$ cat config.mk
export PLATFORM = asap7
export DESIGN_NAME = xor2_gate_flat
export DESIGN_NICKNAME = d
export VERILOG_FILES = /design/src/rtl/xor2_gate_pkg.sv /design/src/rtl/xor2_gate_if.sv /design/src/rtl/xor2_gate_popcount.sv /design/src/rtl/xor2_gate.sv /design/src/flat_wrapper.sv
export SDC_FILE = /design/constraint.sdc
export NUM_CORES = 1
export LEC_CHECK = 0
export BUFFER_PORTS_ARGS = -buffer_cell BUFx3_ASAP7_75t_R
export CAP_MARGIN = 25
export CORE_AREA = 1 1 7.1 7.3
export CORNER = BC
export CTS_BUF_LIST = BUFx2_ASAP7_75t_R
export DETAILED_ROUTE_END_ITERATION = 12
export DIE_AREA = 0 0 8.1 8.3
export SLEW_MARGIN = 10
export SYNTH_ARGS = -nofsm -noshare
export SYNTH_HDL_FRONTEND = slang
export SYNTH_SLANG_ARGS = --single-unit
$ cat constraint.sdc
# times in ps, capacitances in fF
create_clock -name Clk -period 363 [get_ports Clk]
set_input_delay 18.15 -clock Clk [delete_from_list [all_inputs] [get_ports Clk]]
set_output_delay 18.15 -clock Clk [all_outputs]
set_load 0.5 [all_outputs]
$ cat src/rtl/xor2_gate_pkg.sv
// Shared constants and helpers for the xor2_gate compare cell.
// Covers the Hamming-distance port width and the saturating counter step.
package xor2_gate_pkg;

  localparam int CNT_W_DEF = 16;

  // Width needed to hold a popcount of 0..w.
  function automatic int hd_width(input int w);
    return $clog2(w + 1);
  endfunction

  // Increment v, clamped at the all-ones value of a w-bit counter (w <= 64).
  function automatic logic [63:0] sat_inc(input logic [63:0] v, input int w);
    logic [63:0] mx;
    mx = (w >= 64) ? '1 : ((64'd1 << w) - 64'd1);
    return (v >= mx) ? mx : v + 64'd1;
  endfunction

endpackage

$ cat src/rtl/xor2_gate_if.sv
// Operand / result bundle for xor2_gate; the master drives operands and strobes.
interface xor2_gate_if
  import xor2_gate_pkg::*;
#(
  parameter int WIDTH = 1,
  parameter int CNT_W = CNT_W_DEF
);
  localparam int HD_W = hd_width(WIDTH);

  logic [WIDTH-1:0] a;
  logic [WIDTH-1:0] b;
  logic             en;
  logic             clr;
  logic [WIDTH-1:0] f;
  logic [WIDTH-1:0] f_q;
  logic             parity_q;
  logic [HD_W-1:0]  hd_q;
  logic [CNT_W-1:0] mis_cnt_q;
  logic             valid_q;

  modport master (
    output a, b, en, clr,
    input  f, f_q, parity_q, hd_q, mis_cnt_q, valid_q
  );

  modport slave (
    input  a, b, en, clr,
    output f, f_q, parity_q, hd_q, mis_cnt_q, valid_q
  );
endinterface

$ cat src/rtl/xor2_gate_popcount.sv
// Combinational popcount as a balanced adder tree; leaves padded to a power of two.
module xor2_gate_popcount
  import xor2_gate_pkg::*;
#(
  parameter int WIDTH = 1
) (
  input  logic [WIDTH-1:0]           x,
  output logic [hd_width(WIDTH)-1:0] cnt
);
  localparam int HW = hd_width(WIDTH);
  localparam int L  = $clog2(WIDTH);
  localparam int N  = 1 << L;

  // Every partial sum is bounded by WIDTH, so HW bits suffice at every level.
  for (genvar k = 0; k <= L; k++) begin : lv
    logic [HW-1:0] s [N >> k];
    for (genvar i = 0; i < (N >> k); i++) begin : nd
      if (k == 0) begin : leaf
        if (i < WIDTH) begin : bit_in
          assign s[i] = HW'(x[i]);
        end else begin : pad
          assign s[i] = '0;
        end
      end else begin : add
        assign s[i] = lv[k-1].s[2*i] + lv[k-1].s[2*i+1];
      end
    end
  end

  assign cnt = lv[L].s[0];
endmodule

$ cat src/rtl/xor2_gate.sv
// Bitwise XOR cell with registered result, parity, Hamming distance and a
// saturating mismatch counter.
module xor2_gate
  import xor2_gate_pkg::*;
#(
  parameter int WIDTH = 1,
  parameter int CNT_W = CNT_W_DEF
) (
  input  logic        Clk,
  input  logic        Reset_n,
  xor2_gate_if.slave  bus
);
  localparam int HD_W   = hd_width(WIDTH);
  localparam int STAGES = 1;

  logic [WIDTH-1:0] x;
  logic [HD_W-1:0]  pc;
  logic [WIDTH-1:0] f_q;
  logic             parity_q;
  logic [HD_W-1:0]  hd_q;
  logic [CNT_W-1:0] cnt_q;
  logic [STAGES:0]  vld_pipe;

  assign x = bus.a ^ bus.b;

  xor2_gate_popcount #(.WIDTH(WIDTH)) u_pc (
    .x   (x),
    .cnt (pc)
  );

  assign vld_pipe[0] = bus.en;

  always_ff @(posedge Clk) begin
    if (!Reset_n) begin
      f_q                 <= '0;
      parity_q            <= 1'b0;
      hd_q                <= '0;
      cnt_q               <= '0;
      vld_pipe[STAGES:1]  <= '0;
    end else begin
      vld_pipe[STAGES:1] <= vld_pipe[STAGES-1:0];
      if (bus.en) begin
        f_q      <= x;
        parity_q <= ^x;
        hd_q     <= pc;
      end
      // Clear wins over a same-cycle mismatch so the count restarts at 0.
      if (bus.clr)
        cnt_q <= '0;
      else if (bus.en && (|x))
        cnt_q <= CNT_W'(sat_inc(64'(cnt_q), CNT_W));
    end
  end

  assign bus.f         = x;
  assign bus.f_q       = f_q;
  assign bus.parity_q  = parity_q;
  assign bus.hd_q      = hd_q;
  assign bus.mis_cnt_q = cnt_q;
  assign bus.valid_q   = vld_pipe[STAGES];
endmodule

$ cat src/flat_wrapper.sv
// flat-port wrapper written by rule: the top's interface ports become plain ports
module xor2_gate_flat import xor2_gate_pkg::*;
#(
  parameter int WIDTH = 1,
  parameter int CNT_W = CNT_W_DEF
)
  (Clk, Reset_n, bus_a, bus_b, bus_en, bus_clr, bus_f, bus_f_q, bus_parity_q, bus_hd_q, bus_mis_cnt_q, bus_valid_q);
  xor2_gate_if #(.WIDTH(WIDTH), .CNT_W(CNT_W)) bus_i ();
  input  logic Clk;
  input  logic Reset_n;
  input wire logic [$bits(bus_i.a)-1:0] bus_a;
  input wire logic [$bits(bus_i.b)-1:0] bus_b;
  input wire logic [$bits(bus_i.en)-1:0] bus_en;
  input wire logic [$bits(bus_i.clr)-1:0] bus_clr;
  output wire logic [$bits(bus_i.f)-1:0] bus_f;
  output wire logic [$bits(bus_i.f_q)-1:0] bus_f_q;
  output wire logic [$bits(bus_i.parity_q)-1:0] bus_parity_q;
  output wire logic [$bits(bus_i.hd_q)-1:0] bus_hd_q;
  output wire logic [$bits(bus_i.mis_cnt_q)-1:0] bus_mis_cnt_q;
  output wire logic [$bits(bus_i.valid_q)-1:0] bus_valid_q;
  assign bus_i.a = bus_a;
  assign bus_i.b = bus_b;
  assign bus_i.en = bus_en;
  assign bus_i.clr = bus_clr;
  assign bus_f = bus_i.f;
  assign bus_f_q = bus_i.f_q;
  assign bus_parity_q = bus_i.parity_q;
  assign bus_hd_q = bus_i.hd_q;
  assign bus_mis_cnt_q = bus_i.mis_cnt_q;
  assign bus_valid_q = bus_i.valid_q;
  xor2_gate #(.WIDTH(WIDTH), .CNT_W(CNT_W)) u_core (.Clk(Clk), .Reset_n(Reset_n), .bus(bus_i));
endmodule
## Word-level counts from Yosys, hierarchy flattened

Cells that the tools add are included.

| operators by class | value |
|---|---|
| mux-type cells | 1 |
| bitwise gates (word level) | 2 |
| add/subtract/negate cells | 1 |
| reductions and logical operators | 2 |
| order comparisons | 1 |

Operators by type and width:

| cell | number |
|---|---|
| adder 16 x 1 -> 16 bit, second input constant | 1 |
| greater-or-equal comparator 16 bit, second input constant | 1 |
| two-way mux 16 bit | 1 |
| OR reduction 2 bit | 1 |
| logical AND 1 bit | 1 |
| NOT 1 bit | 1 |
| XOR 1 bit | 1 |

| storage, ports and cells | value |
|---|---|
| input bits | 6 |
| output and inout port bits | 21 |
| register bits | 18 |
| word-level logic and storage cells | 10 |

## Depth between registers and ports, before layout

Gate-level depths: netlist of run 1.

| logic depth | value |
|---|---|
| depth in word-level cells | 2 |
| gate-level depth with buffers | 6 |
| depth with buffers taken out | 6 |

## By module

A second synthesis of run 1 with hierarchy kept.

| second synthesis, totals | value |
|---|---|
| cell total of the unflattened synthesis | 109 |
| area total of the unflattened synthesis | 14.055 um^2 |

Modules (own cells, without submodules):

| module | instances | cells each | seq. area each (um^2) | area an instance (um^2) |
|---|---|---|---|---|
| xor2_gate | 1 | 108 | 5.540 | 13.982 |
| xor2_gate_popcount | 1 | 1 | 0.000 | 0.073 |

## Worst setup path after synthesis of run 1

OpenSTA, ideal clock, no wires.

| timing | value |
|---|---|
| path kind | register to register |
| start | register u_core.cnt_q[2], in the netlist u_core.bus.mis_cnt_q[2] |
| end | register u_core.cnt_q[14], in the netlist u_core.bus.mis_cnt_q[14] |
| data required time | 355.4 ps |
| arrival time | 187.7 ps |
| cell stages (with the launch flop) | 7 |
| clock period less this slack | 195.3 ps |
| setup slack | 167.7 ps |
| setup time | 7.6 ps |
| buffers on the path | 1 |
| cell sequence | DFFHQNx1 -> OR4x1 -> OR4x1 -> BUFx6f -> OR4x1 -> XNOR2x1 -> OA21x2 |

| on the way | value |
|---|---|
| word-level cells in the longest chain between the ends | 2 |
| elaborated cells on any way between the ends | 3 |
| classes of those cells | add/sub (1); order compare (1); mux (1) |

Ends and longest elaborated chain:

| what | line | text |
|---|---|---|
| start, declared | xor2_gate.sv:21 | `logic [CNT_W-1:0] cnt_q;` |
| start signal, assigned | xor2_gate.sv:51 | `cnt_q <= CNT_W'(sat_inc(64'(cnt_q), CNT_W));` |
| adder 16 x 1 -> 16 bit or greater-or-equal comparator 16 bit (tied branches) | xor2_gate_pkg.sv:16 | `return (v >= mx) ? mx : v + 64'd1;` |
| two-way mux 16 bit * | xor2_gate_pkg.sv:16 |  |

Every way passes the cells marked *; elsewhere a longest branch is shown, timed or not.
A chain may end at the register's enable or synchronous reset.

## Worst setup path in the final report of run 1

| timing | value |
|---|---|
| start | register u_core.cnt_q[2], in the netlist u_core.bus.mis_cnt_q[2] |
| end | register u_core.cnt_q[7], in the netlist u_core.bus.mis_cnt_q[7] |

Same word-level chain as after synthesis.

==> impl_results.md, run 1 <==
- Pwr Density: 7220 nW/um2
- Die Height: 8.30 um
- R2R cell count: 5
- Area of the die: between 60 and 70 um2
- RSZ-0062 raised after global routing: false
- Initial Util: 35.6%
- Minimum clock period: slightly above 200 ps
- I/O pins: 27
- Period Utilization, post-route: 55.5%
- Final Skew: 2.74 ps
- Post-DRT Antenna Nets: 0
- Max incr delay on CP: 49 ps
- Placed cell areas: 16.6 um2
- Largest net degree at the start of global routing: 17
- Final RePlAce weighted congestion: between 0.4 and 0.5
- Via count: about 940
- Die Wd: 8.10 um
- Fin nets: approximately 140
- Pre-antenna DRT Iters: 2
- Post-route cell area: 17.1 um2
- Fill cell count: around 200
- Max Slew Vio Count: 0
- Worst-path cell chain: OR4x1 -> OR4x1 -> NOR2x1 -> AO21x1 -> AND2x2
- Total Routed Length: 221 um
- Top-area cell type share of the netlist area: 39.2%
- # DRC: 0
- Commonest cells in the netlist: INVx1, DFFHQNx1, OA21x2
- Fraction of synthesized cell area in xor and xnor cells: between 10% and 20%
- Total track usage: 4.41%
- Kind of critical path: flop to flop
- Post-synthesis register bit count: 18
- Placeable Area: roughly 38 um2
- WL/cell: 1.23 um
- Final Hold Viols: 0
- Simple-gate share of the synthesized area: about a fifth
- Clock Tree Root: BUFx2
- Cells after Synth: between 100 and 150
- Num rows: 23
- CTS tree: built
- Post-synth top area cell: DFFHQNx1
- CTS Buffer Depth: 2
- Violation count after the first detailed-route iteration: 7
- CP startpoint kind: flop
- Slowest CP cell: DFFHQNx1
- Global route overflow: 0
- Crit Path Max Fanout: 10
- First-pass GRT wire length: 372 um
- DP HPWL: roughly 180 um
- Synth warnings: 1
- Synth top area cells: DFFHQNx1, OA21x2, XNOR2x2
- Worst vdd ir: approximately 1.9 mV
- Max transition margin: 84.4%
- Worst Hold Depth: 3
- Vias in the first global route: 903
- Count leader, synth: INVx1
- Setup crit end kind: flop
- Count of maximum capacitance violations: 0
- Worst path arrival time: 228 ps
- Avg Cell Area, Syn: approximately 0.13 um2
- Adder-Cell Fraction of Synth Area: 0%
- Ys flop type: DFFHQNx1
- Complex-gate fraction of the synthesized area: 17.4%
- Final Setup Violations: 0
- Main combinational cell family by area after synthesis: simple AND/OR/NAND/NOR gates
- Fin worst setup slack: around 160 ps
- Htree depth: 1
- Cts repair resizes: 0
- Via/cell ratio: 5.22
- Worst slew pin tran: roughly 50 ps
- Total power: approximately 0.12 mW
- Skew-Pair Late Insertion Delay: 33 ps
- TritonCTS buffer count: 3
- Fmax: 4.96 GHz
- # diodes: 0
- Syn_nets: 112
- Clock transition at the registers of the reported paths: between 20 and 25 ps
- CP most frequent cell: OR4x1
- Pre-CTS setup slack: 156 ps
- Number of distinct library cells after synthesis: 19
- Area delta synth->final: 27.5%
- CP Data Required Time: 389 ps
- # clock sinks: 18
- Port-buffer cells: 26
- Register area share after synthesis: between 30% and 40%
- Asr flop ratio synth: 0%
- Hold crit path type: input port to flop
- TNS Setup: 0 ps
- Status: complete, no violations
- Static Leakage: 11.7 nW
- Syn Std Cell Area: 13.4 um2
- Share of cells above drive strength 1: between 40% and 50%
-- logic make-up (layout without fill, tap and decap cells) --
group / count (synthesis) / count (layout)
XOR/XNOR: 10 / 10
buffers and inverters: 26 / 54
flip-flops: 18 / 18
AO/OA/AOI/OAI: 22 / 22
AND/OR/NAND/NOR: 30 / 30
-- layout by cell type, fill, tap and decap left out --
| cell | count |
|---|---|
| BUFx2 | 5 |
| OAI21x1 | 5 |
| AO21x1 | 2 |
| XNOR2x2 | 7 |
| OR4x1 | 6 |
| AND3x1 | 1 |
| OA211x2 | 3 |
| DFFHQNx1 | 18 |
| NAND2x1 | 2 |
| INVx2 | 1 |
| NOR2x1 | 2 |
| OR4x2 | 1 |
| XNOR2x1 | 3 |
| INVx1 | 22 |
| OR3x4 | 2 |
| OR3x1 | 7 |
| BUFx3 | 26 |
| OA21x2 | 12 |
| AND2x2 | 5 |
| OR2x2 | 4 |
-- flip-flops by register name, indices dropped and copies added, names as in the netlist --
register and cells:
u_core.bus.hd_q 1, u_core.bus.mis_cnt_q 16, u_core.bus.valid_q 1
-- worst max-delay path, delay by kind of cell, from the launching register on --
family	cells	cell delay (ps)
AOI/OAI and AO/OA	1	18
DFF	1	49
and+or+nand+nor	4	126
-- per-layer routing --
metal  vias to the layer above  GRT usage, %  wire, um
M2                         487          9.64        94
M1                         390             -         -
M5                           0          1.84        10
M7                           -             0         0
M4                          15          1.77        17
M3                          47          8.37        99
M6                           0             0         0
-- path summary, 6_finish.rpt --
check / from / to / slack [ps]
setup / recovery: u_core.bus.mis_cnt_q[2] / u_core.bus.mis_cnt_q[7] / 161
hold / removal: Reset_n / u_core.bus.hd_q / 6
setup reg to reg: u_core.bus.mis_cnt_q[2] / u_core.bus.mis_cnt_q[7] / 161
hold reg to reg: u_core.bus.mis_cnt_q[12] / u_core.bus.mis_cnt_q[12] / 49
-- power breakdown --
part | internal, mW | switching (mW) | total (mW)
registers | 0.0749 | 0.000527 | 0.0755
logic | 0.00624 | 0.00534 | 0.0116
clock network | 0.0122 | 0.0239 | 0.0361
-- repair_timing --
action,CTS,global route
setup buffers,0,0
hold buffers,2,0
endpoints found under the hold margin,2,0
-- stage by stage --
step	hold WS, ps	cells	utilization (%)
final	6.01	180	45.4
after global routing	4.82	180	45.4
after CTS	4.62	180	45.4
after detailed placement	31.0	174	44.3
after global placement	31.0	174	44.3
after floorplan	18.4	106	-
-- area by class of cell --
class / instances / area (um2) / share of cell area [%]
inverters: 22 / 0.962 / 5.64
clock buffers: 3 / 0.219 / 1.28
well taps: 46 / 1.34 / 7.86
repair buffers: 28 / 2.42 / 14.2
multi-input cells: 62 / 6.81 / 39.9
clock inverters: 1 / 0.0583 / 0.342
flip-flops and latches: 18 / 5.25 / 30.8
(Power assumes the default switching activity.)
==> inputs of run 2 (changes only) <==
==> constraint.sdc (replaced) <==
# times in ps, capacitances in fF
create_clock -name Clk -period 180 [get_ports Clk]
set_input_delay 9 -clock Clk [delete_from_list [all_inputs] [get_ports Clk]]
set_output_delay 9 -clock Clk [all_outputs]
set_load 0.5 [all_outputs]
==> run 2 against run 1 <==
Net effect:
- count of clock-buffer cells in the layout unchanged
- maximum frequency is 12% higher
- design area is 7.8% higher
- non-clock buffer count increased by 16
- sequential cell count did not move
- hold slack lost 2.2 ps
- via count is 5.3% higher
- clock power is 89% higher
- wire length is 11% higher
- sequential share of layout area down 2.2 points
- setup slack lost 160 ps
- clock skew decreased by 0.16 ps
- largest cell class unchanged
- highest routed layer unchanged
==> impl_results.md, run 2 (same netlist as run 1, synthesis figures left out) <==
- Status: complete, no violations
- Kind of critical path: flop to flop
- Reg area: 5.25 um2 (unchanged)
- Initial Util: 35.6% (unchanged)
- Post-Layout Cell Count: 195 (+8.3%)
- # diodes: 0 (unchanged)
- DP HPWL: 198 um (+11%)
- Htree depth: 1 (unchanged)
- Pre-CTS setup slack: -6.70 ps (-163 ps)
- Via count: 989 (+5.3%)
- Largest net degree at the start of global routing: 17 (unchanged)
- Fill cell count: 226 (+11%)
- Total power: 0.246 mW (+100%)
- Setup crit end kind: flop
- Total Routed Length: 245 um (+11%)
- Worst path arrival time: 213 ps (-14 ps)
- WL/cell: 1.26 um (+2.3%)
- CP startpoint kind: flop
- Fin nets: 157 (+11%)
- Violation count after the first detailed-route iteration: 17 (+10)
- Area delta synth->final: 37.4%
- Commonest non-fill, non-tap cell in the layout: BUFx3
- Worst vdd ir: 3.36 mV (+75%)
- Clock Tree Root: BUFx2
- Post-DRT Antenna Nets: 0 (unchanged)
- Skew-Pair Late Insertion Delay: 33 ps (about the same)
- Total track usage: 4.96% (+0.55 points)
- Num rows: 23 (unchanged)
- Final Hold Viols: 0 (unchanged)
- # DRC: 0 (unchanged)
- Max transition margin: 86.2% (+1.8 points)
- Share of cells above drive strength 1: 55.0% (+5.8 points)
- CTS Buffer Depth: 2 (unchanged)
- Pre-antenna DRT Iters: 2 (unchanged)
- Clock transition at the registers of the reported paths: 21 ps (-3 ps)
- Max Slew Vio Count: 0 (unchanged)
- Minimum clock period: 180 ps (-21.7 ps)
- Multi-input gate area: 6.82 um2 (+0.21%)
- Final Skew: 2.58 ps (-0.159 ps)
- Via/cell ratio: 5.07 (-2.8%)
- Vias in the first global route: 1037 (+15%)
- TritonCTS buffer count: 3 (unchanged)
- First-pass GRT wire length: 428 um (+15%)
- Period Utilization, post-route: 99.9% (+44 points)
- I/O pins: 27 (unchanged)
- Max reg flops: 16 (unchanged)
- Post-layout util: 49.0% (+3.5 points)
- # clock sinks: 18 (unchanged)
- Placeable Area: 37.6 um2 (unchanged)
- Fmax: 5.56 GHz (+12%)
- Fin worst setup slack: 0.133 ps (-161 ps)
- Static Leakage: 13.9 nW (+19%)
- Die Wd: 8.10 um (unchanged)
- CP Data Required Time: 214 ps (-175 ps)
- Global route overflow: 0 (unchanged)
- Worst Hold Slack: 3.85 ps (-2.16 ps)
- CTS tree: built
- Post-Place Cells: 188 (+8.0%)
- Most frequent cells in the layout: BUFx3, INVx1, DFFHQNx1
- Port-buffer cells: 26 (unchanged)
- Count of maximum capacitance violations: 0 (unchanged)
- Pwr Density: 13400 nW/um2 (+85%)
- RSZ-0062 raised after global routing: true
- Area of the die: 67.2 um2 (unchanged)
- Hold crit path type: input port to flop
- Final RePlAce weighted congestion: 0.493 (+3.0%)
- Final Setup Violations: 0 (unchanged)
- Worst slew pin tran: 44.2 ps (-5.69 ps)
- Die Height: 8.30 um (unchanged)
- Crit Path Max Fanout: 7 (-3)
==> run 2: cell types whose count changed in the layout (fill, tap and decap cells not counted), sizes merged <==
cell  delta
BUF     +16
INV      -1
==> run 2: per-layer routing <==
metal  wire length [um]  vias to the layer above  share of wire [%]  global-route usage, %
M1                    -                      421                  -                      -
M5                   19                        0                7.8                   2.69
M4                   14                       23                5.7                   1.83
M3                  119                       46                 49                   10.2
M6                    0                        0                  0                      0
M7                    0                        -                  0                      0
M2                   91                      499                 37                   9.59
==> run 2: repair_timing <==
action / in CTS / in global routing
endpoints found under the hold margin: 2 / 0
hold buffers: 4 / 0
endpoints found under the setup margin: 4 / 9
pin swaps: 1 / 1
gates resized for setup: 1 / 0
setup buffers: 0 / 0
==> run 2: worst paths after layout <==
path                         endpoint                      from  slack (ps)  cells past startpoint
min                u_core.bus.valid_q                    bus_en           4                      3
max          u_core.bus.mis_cnt_q[14]   u_core.bus.mis_cnt_q[0]         0.1                      5
max reg2reg  u_core.bus.mis_cnt_q[14]   u_core.bus.mis_cnt_q[0]         0.1                      5
min reg2reg  u_core.bus.mis_cnt_q[12]  u_core.bus.mis_cnt_q[11]          48                      2
==> run 2: report_power, final <==
group	total [mW]	leakage [nW]	internal (mW)	switching [mW]
registers	0.152	2.96	0.151	0.000764
logic	0.0256	10.8	0.0139	0.0117
clock network	0.0683	0.130	0.0229	0.0455
==> run 2: layout make-up <==
class	count	share of cell area [%]
Inverter	22	5.23
Tap cell	46	7.30
Sequential cell	18	28.5
Clock buffer	3	1.19
Timing Repair Buffer	44	20.6
Multi-Input combinational cell	62	37.1
==> run 2: stage by stage <==
stage               cell area [um2]  setup TNS, ps
finish                         18.4              0
detailed placement             17.9          -24.0
floorplan                      13.4          -54.2
global placement               17.9          -9.59
CTS                            18.4         -0.744
global route                   18.4          -23.6
==> run 2: worst max-delay path: stages (launching register included) <==
cell,delay [ps]
DFFHQNx1,41
OR4x1,30
OR4x2,39
OR4x1,36
XNOR2x1,18
OA21x2,17
==> inputs of run 3 (changes only) <==
--- a/config.mk
+++ b/config.mk
@@ -7,11 +7,12 @@
 export LEC_CHECK = 0
 export BUFFER_PORTS_ARGS = -buffer_cell BUFx3_ASAP7_75t_R
 export CAP_MARGIN = 25
-export CORE_AREA = 1 1 7.1 7.3
+export CORE_AREA = 1 1 6.4 6.6
 export CORNER = BC
 export CTS_BUF_LIST = BUFx2_ASAP7_75t_R
 export DETAILED_ROUTE_END_ITERATION = 12
-export DIE_AREA = 0 0 8.1 8.3
+export DIE_AREA = 0 0 7.4 7.6
+export PLACE_DENSITY = 0.83
 export SLEW_MARGIN = 10
 export SYNTH_ARGS = -nofsm -noshare
 export SYNTH_HDL_FRONTEND = slang
==> run 3 against run 2 <==
Net effect:
- the flow now finishes with violations (setup timing)
- count of clock-buffer cells in the layout unchanged
- design area is 0.63% lower
- sequential cell count did not move
- non-clock buffer count unchanged
- total power down 0.45%
==> impl_results.md, run 3 (same netlist as run 1, synthesis figures left out) <==
- Via/cell ratio: 5.42 (+6.9%)
- Routed wl M4: 31 um (+120%)
- Count of maximum capacitance violations: 0 (unchanged)
- Total Routed Length: 247 um (+0.82%)
- I/O pins: 27 (unchanged)
- Failing checks: setup timing
- Kind of critical path: flop to flop
- Port-buffer cells: 26 (unchanged)
- RSZ-0062 raised after global routing: true
- CP startpoint kind: flop
- M2 usage: 11.2% (+1.6 points)
- Via count: 1025 (+3.6%)
- Most frequent cells in the layout: BUFx3, INVx1, DFFHQNx1
- Placeable Area: 28.9 um2 (-23%)
- WL M2: 90 um (-1.1%)
- Area delta synth->final: 36.5%
- Post-Place Cells: 178 (-5.3%)
- Clock transition at the registers of the reported paths: 22 ps (about the same)
- TNS Setup: -1.88 ps (-1.88 ps)
- Die Height: 7.60 um (-8.4%)
- Status: complete, but fails checks
- # diodes: 0 (unchanged)
- M3 Use GR: 10.7% (+0.48 points)
- Skew-Pair Late Insertion Delay: 32 ps (about the same)
- M4 Use GR: 2.65% (+0.82 points)
- Final Hold Viols: 0 (unchanged)
- Max Slew Vio Count: 0 (unchanged)
- # DRC: 0 (unchanged)
- Area of the die: 56.2 um2 (-16%)
- Worst slew pin tran: 42.6 ps (-1.54 ps)
- CP Data Required Time: 205 ps (-9 ps)
- Static Leakage: 13.9 nW (+0.59%)
- # clock sinks: 18 (unchanged)
- First-pass GRT wire length: 399 um (-6.8%)
- Slowest CP cell: DFFHQNx1
- DP HPWL: 192 um (-3.2%)
- Global route overflow: 0 (unchanged)
- Vias in the first global route: 1006 (-3.0%)
- Post-route cell area: 18.3 um2 (-0.63%)
- Worst path arrival time: 207 ps (-7 ps)
- Share of cells above drive strength 1: 55.0% (unchanged)
- CTS Buffer Depth: 2 (unchanged)
- Pre-CTS setup slack: -11.5 ps (-4.77 ps)
- Fmax: 5.50 GHz (-1.1%)
- Die Wd: 7.40 um (-8.6%)
- M3 wire length: 118 um (-0.84%)
- Total track usage: 5.36% (+0.40 points)
- Largest net degree at the start of global routing: 17 (unchanged)
- CTS tree: built
- Worst-path cell chain: OR4x1 -> BUFx3 -> OR3x4 -> OR2x2 -> XNOR2x2 -> OA21x2
- Num rows: 20 (-13%)
- Fin nets: 157 (unchanged)
- Clock Tree Root: BUFx2
- Htree depth: 1 (unchanged)
- Final Skew: 2.57 ps (-0.0109 ps)
- Post-DRT Antenna Nets: 0 (unchanged)
- Initial Util: 46.4% (+11 points)
- Final RePlAce weighted congestion: 0.482 (-2.2%)
- Max incr delay on CP: 41 ps (about the same)
- Violation count after the first detailed-route iteration: 15 (-2)
- Post-Layout Cell Count: 189 (-3.1%)
- Max transition margin: 86.7% (+0.48 points)
- Fin worst setup slack: -1.88 ps (-2.02 ps)
- Worst vdd ir: 6.88 mV (+100%)
- Pwr Density: 13400 nW/um2 (+0.19%)
- Post-layout util: 63.3% (+14 points)
- Max reg flops: 16 (unchanged)
- Hold crit path type: input port to flop
- Commonest non-fill, non-tap cell in the layout: BUFx3
- Layer carrying the most global-route usage: M2
- R2R cell count: 6 (+1)
- Period Utilization, post-route: 101% (+1.1 points)
- Final Setup Violations: 1 (+1)
- Placed cell areas: 17.4 um2 (-2.6%)
- WL/cell: 1.31 um (+4.0%)
- Crit Path Max Fanout: 3 (-4)
- Fill cell count: 158 (-30%)
- Setup crit end kind: flop
- Minimum clock period: 182 ps (+2.02 ps)
- Pre-antenna DRT Iters: 2 (unchanged)
- TritonCTS buffer count: 3 (unchanged)
- Worst Hold Depth: 3 (unchanged)
## run 3: changes by cell type in the layout (fill, tap and decap cells not counted)
cell / change
BUFx3: -1
BUFx6f: +1
## run 3: area by class of cell
| type | instances | area (um2) | area share [%] |
|---|---|---|---|
| Timing Repair Buffer | 44 | 3.85 | 21.1 |
| Inverter | 22 | 0.962 | 5.27 |
| Clock buffer | 3 | 0.219 | 1.20 |
| Tap cell | 40 | 1.17 | 6.38 |
| Sequential cell | 18 | 5.25 | 28.7 |
| Multi-Input combinational cell | 62 | 6.82 | 37.4 |
## run 3: path summary, 6_finish.rpt
check                                              start                       end  slack (ps)
worst min-delay path                              bus_en        u_core.bus.valid_q           4
worst min register to register  u_core.bus.mis_cnt_q[12]  u_core.bus.mis_cnt_q[12]          49
worst max register to register   u_core.bus.mis_cnt_q[3]   u_core.bus.mis_cnt_q[5]          -2
worst max-delay path             u_core.bus.mis_cnt_q[3]   u_core.bus.mis_cnt_q[5]          -2
## run 3: report_power, final
part	internal, mW	total (mW)	switching [mW]
sequential	0.151	0.152	0.000750
clock	0.0228	0.0665	0.0436
combinational	0.0144	0.0263	0.0119
total	0.188	0.245	0.0563
## run 3: metal layers
metal | share of wire [%] | up-vias
M7 | 0 | -
M6 | 0 | 0
M5 | 2.8 | 0
M4 | 13 | 11
M3 | 48 | 60
M2 | 36 | 533
M1 | - | 421
## run 3: timing repair
action | 4_1_cts | 5_1_grt
hold endpoints to repair | 2 | 0
gates resized for setup | 1 | 0
pin swaps | 4 | 5
hold buffers | 4 | 0
setup endpoints to repair | 4 | 6
setup buffers | 2 | 2
## run 3: critical path: cells and delay by family (launching register included)
family	cells	cell delay [ps]
xor gates and xnor gates	1	20
buffers and inverters	1	16
and+or+nand+nor	3	83
AOI/OAI and AO/OA	1	15
DFF	1	41
## run 3: per-stage QoR
step	power (mW)	hold slack (ps)
final	0.245	4.29
after global routing	0.249	3.03
after CTS	0.246	3.59
after detailed placement	0.182	21.9
after global placement	0.182	22.0
after floorplan	0.172	9.23
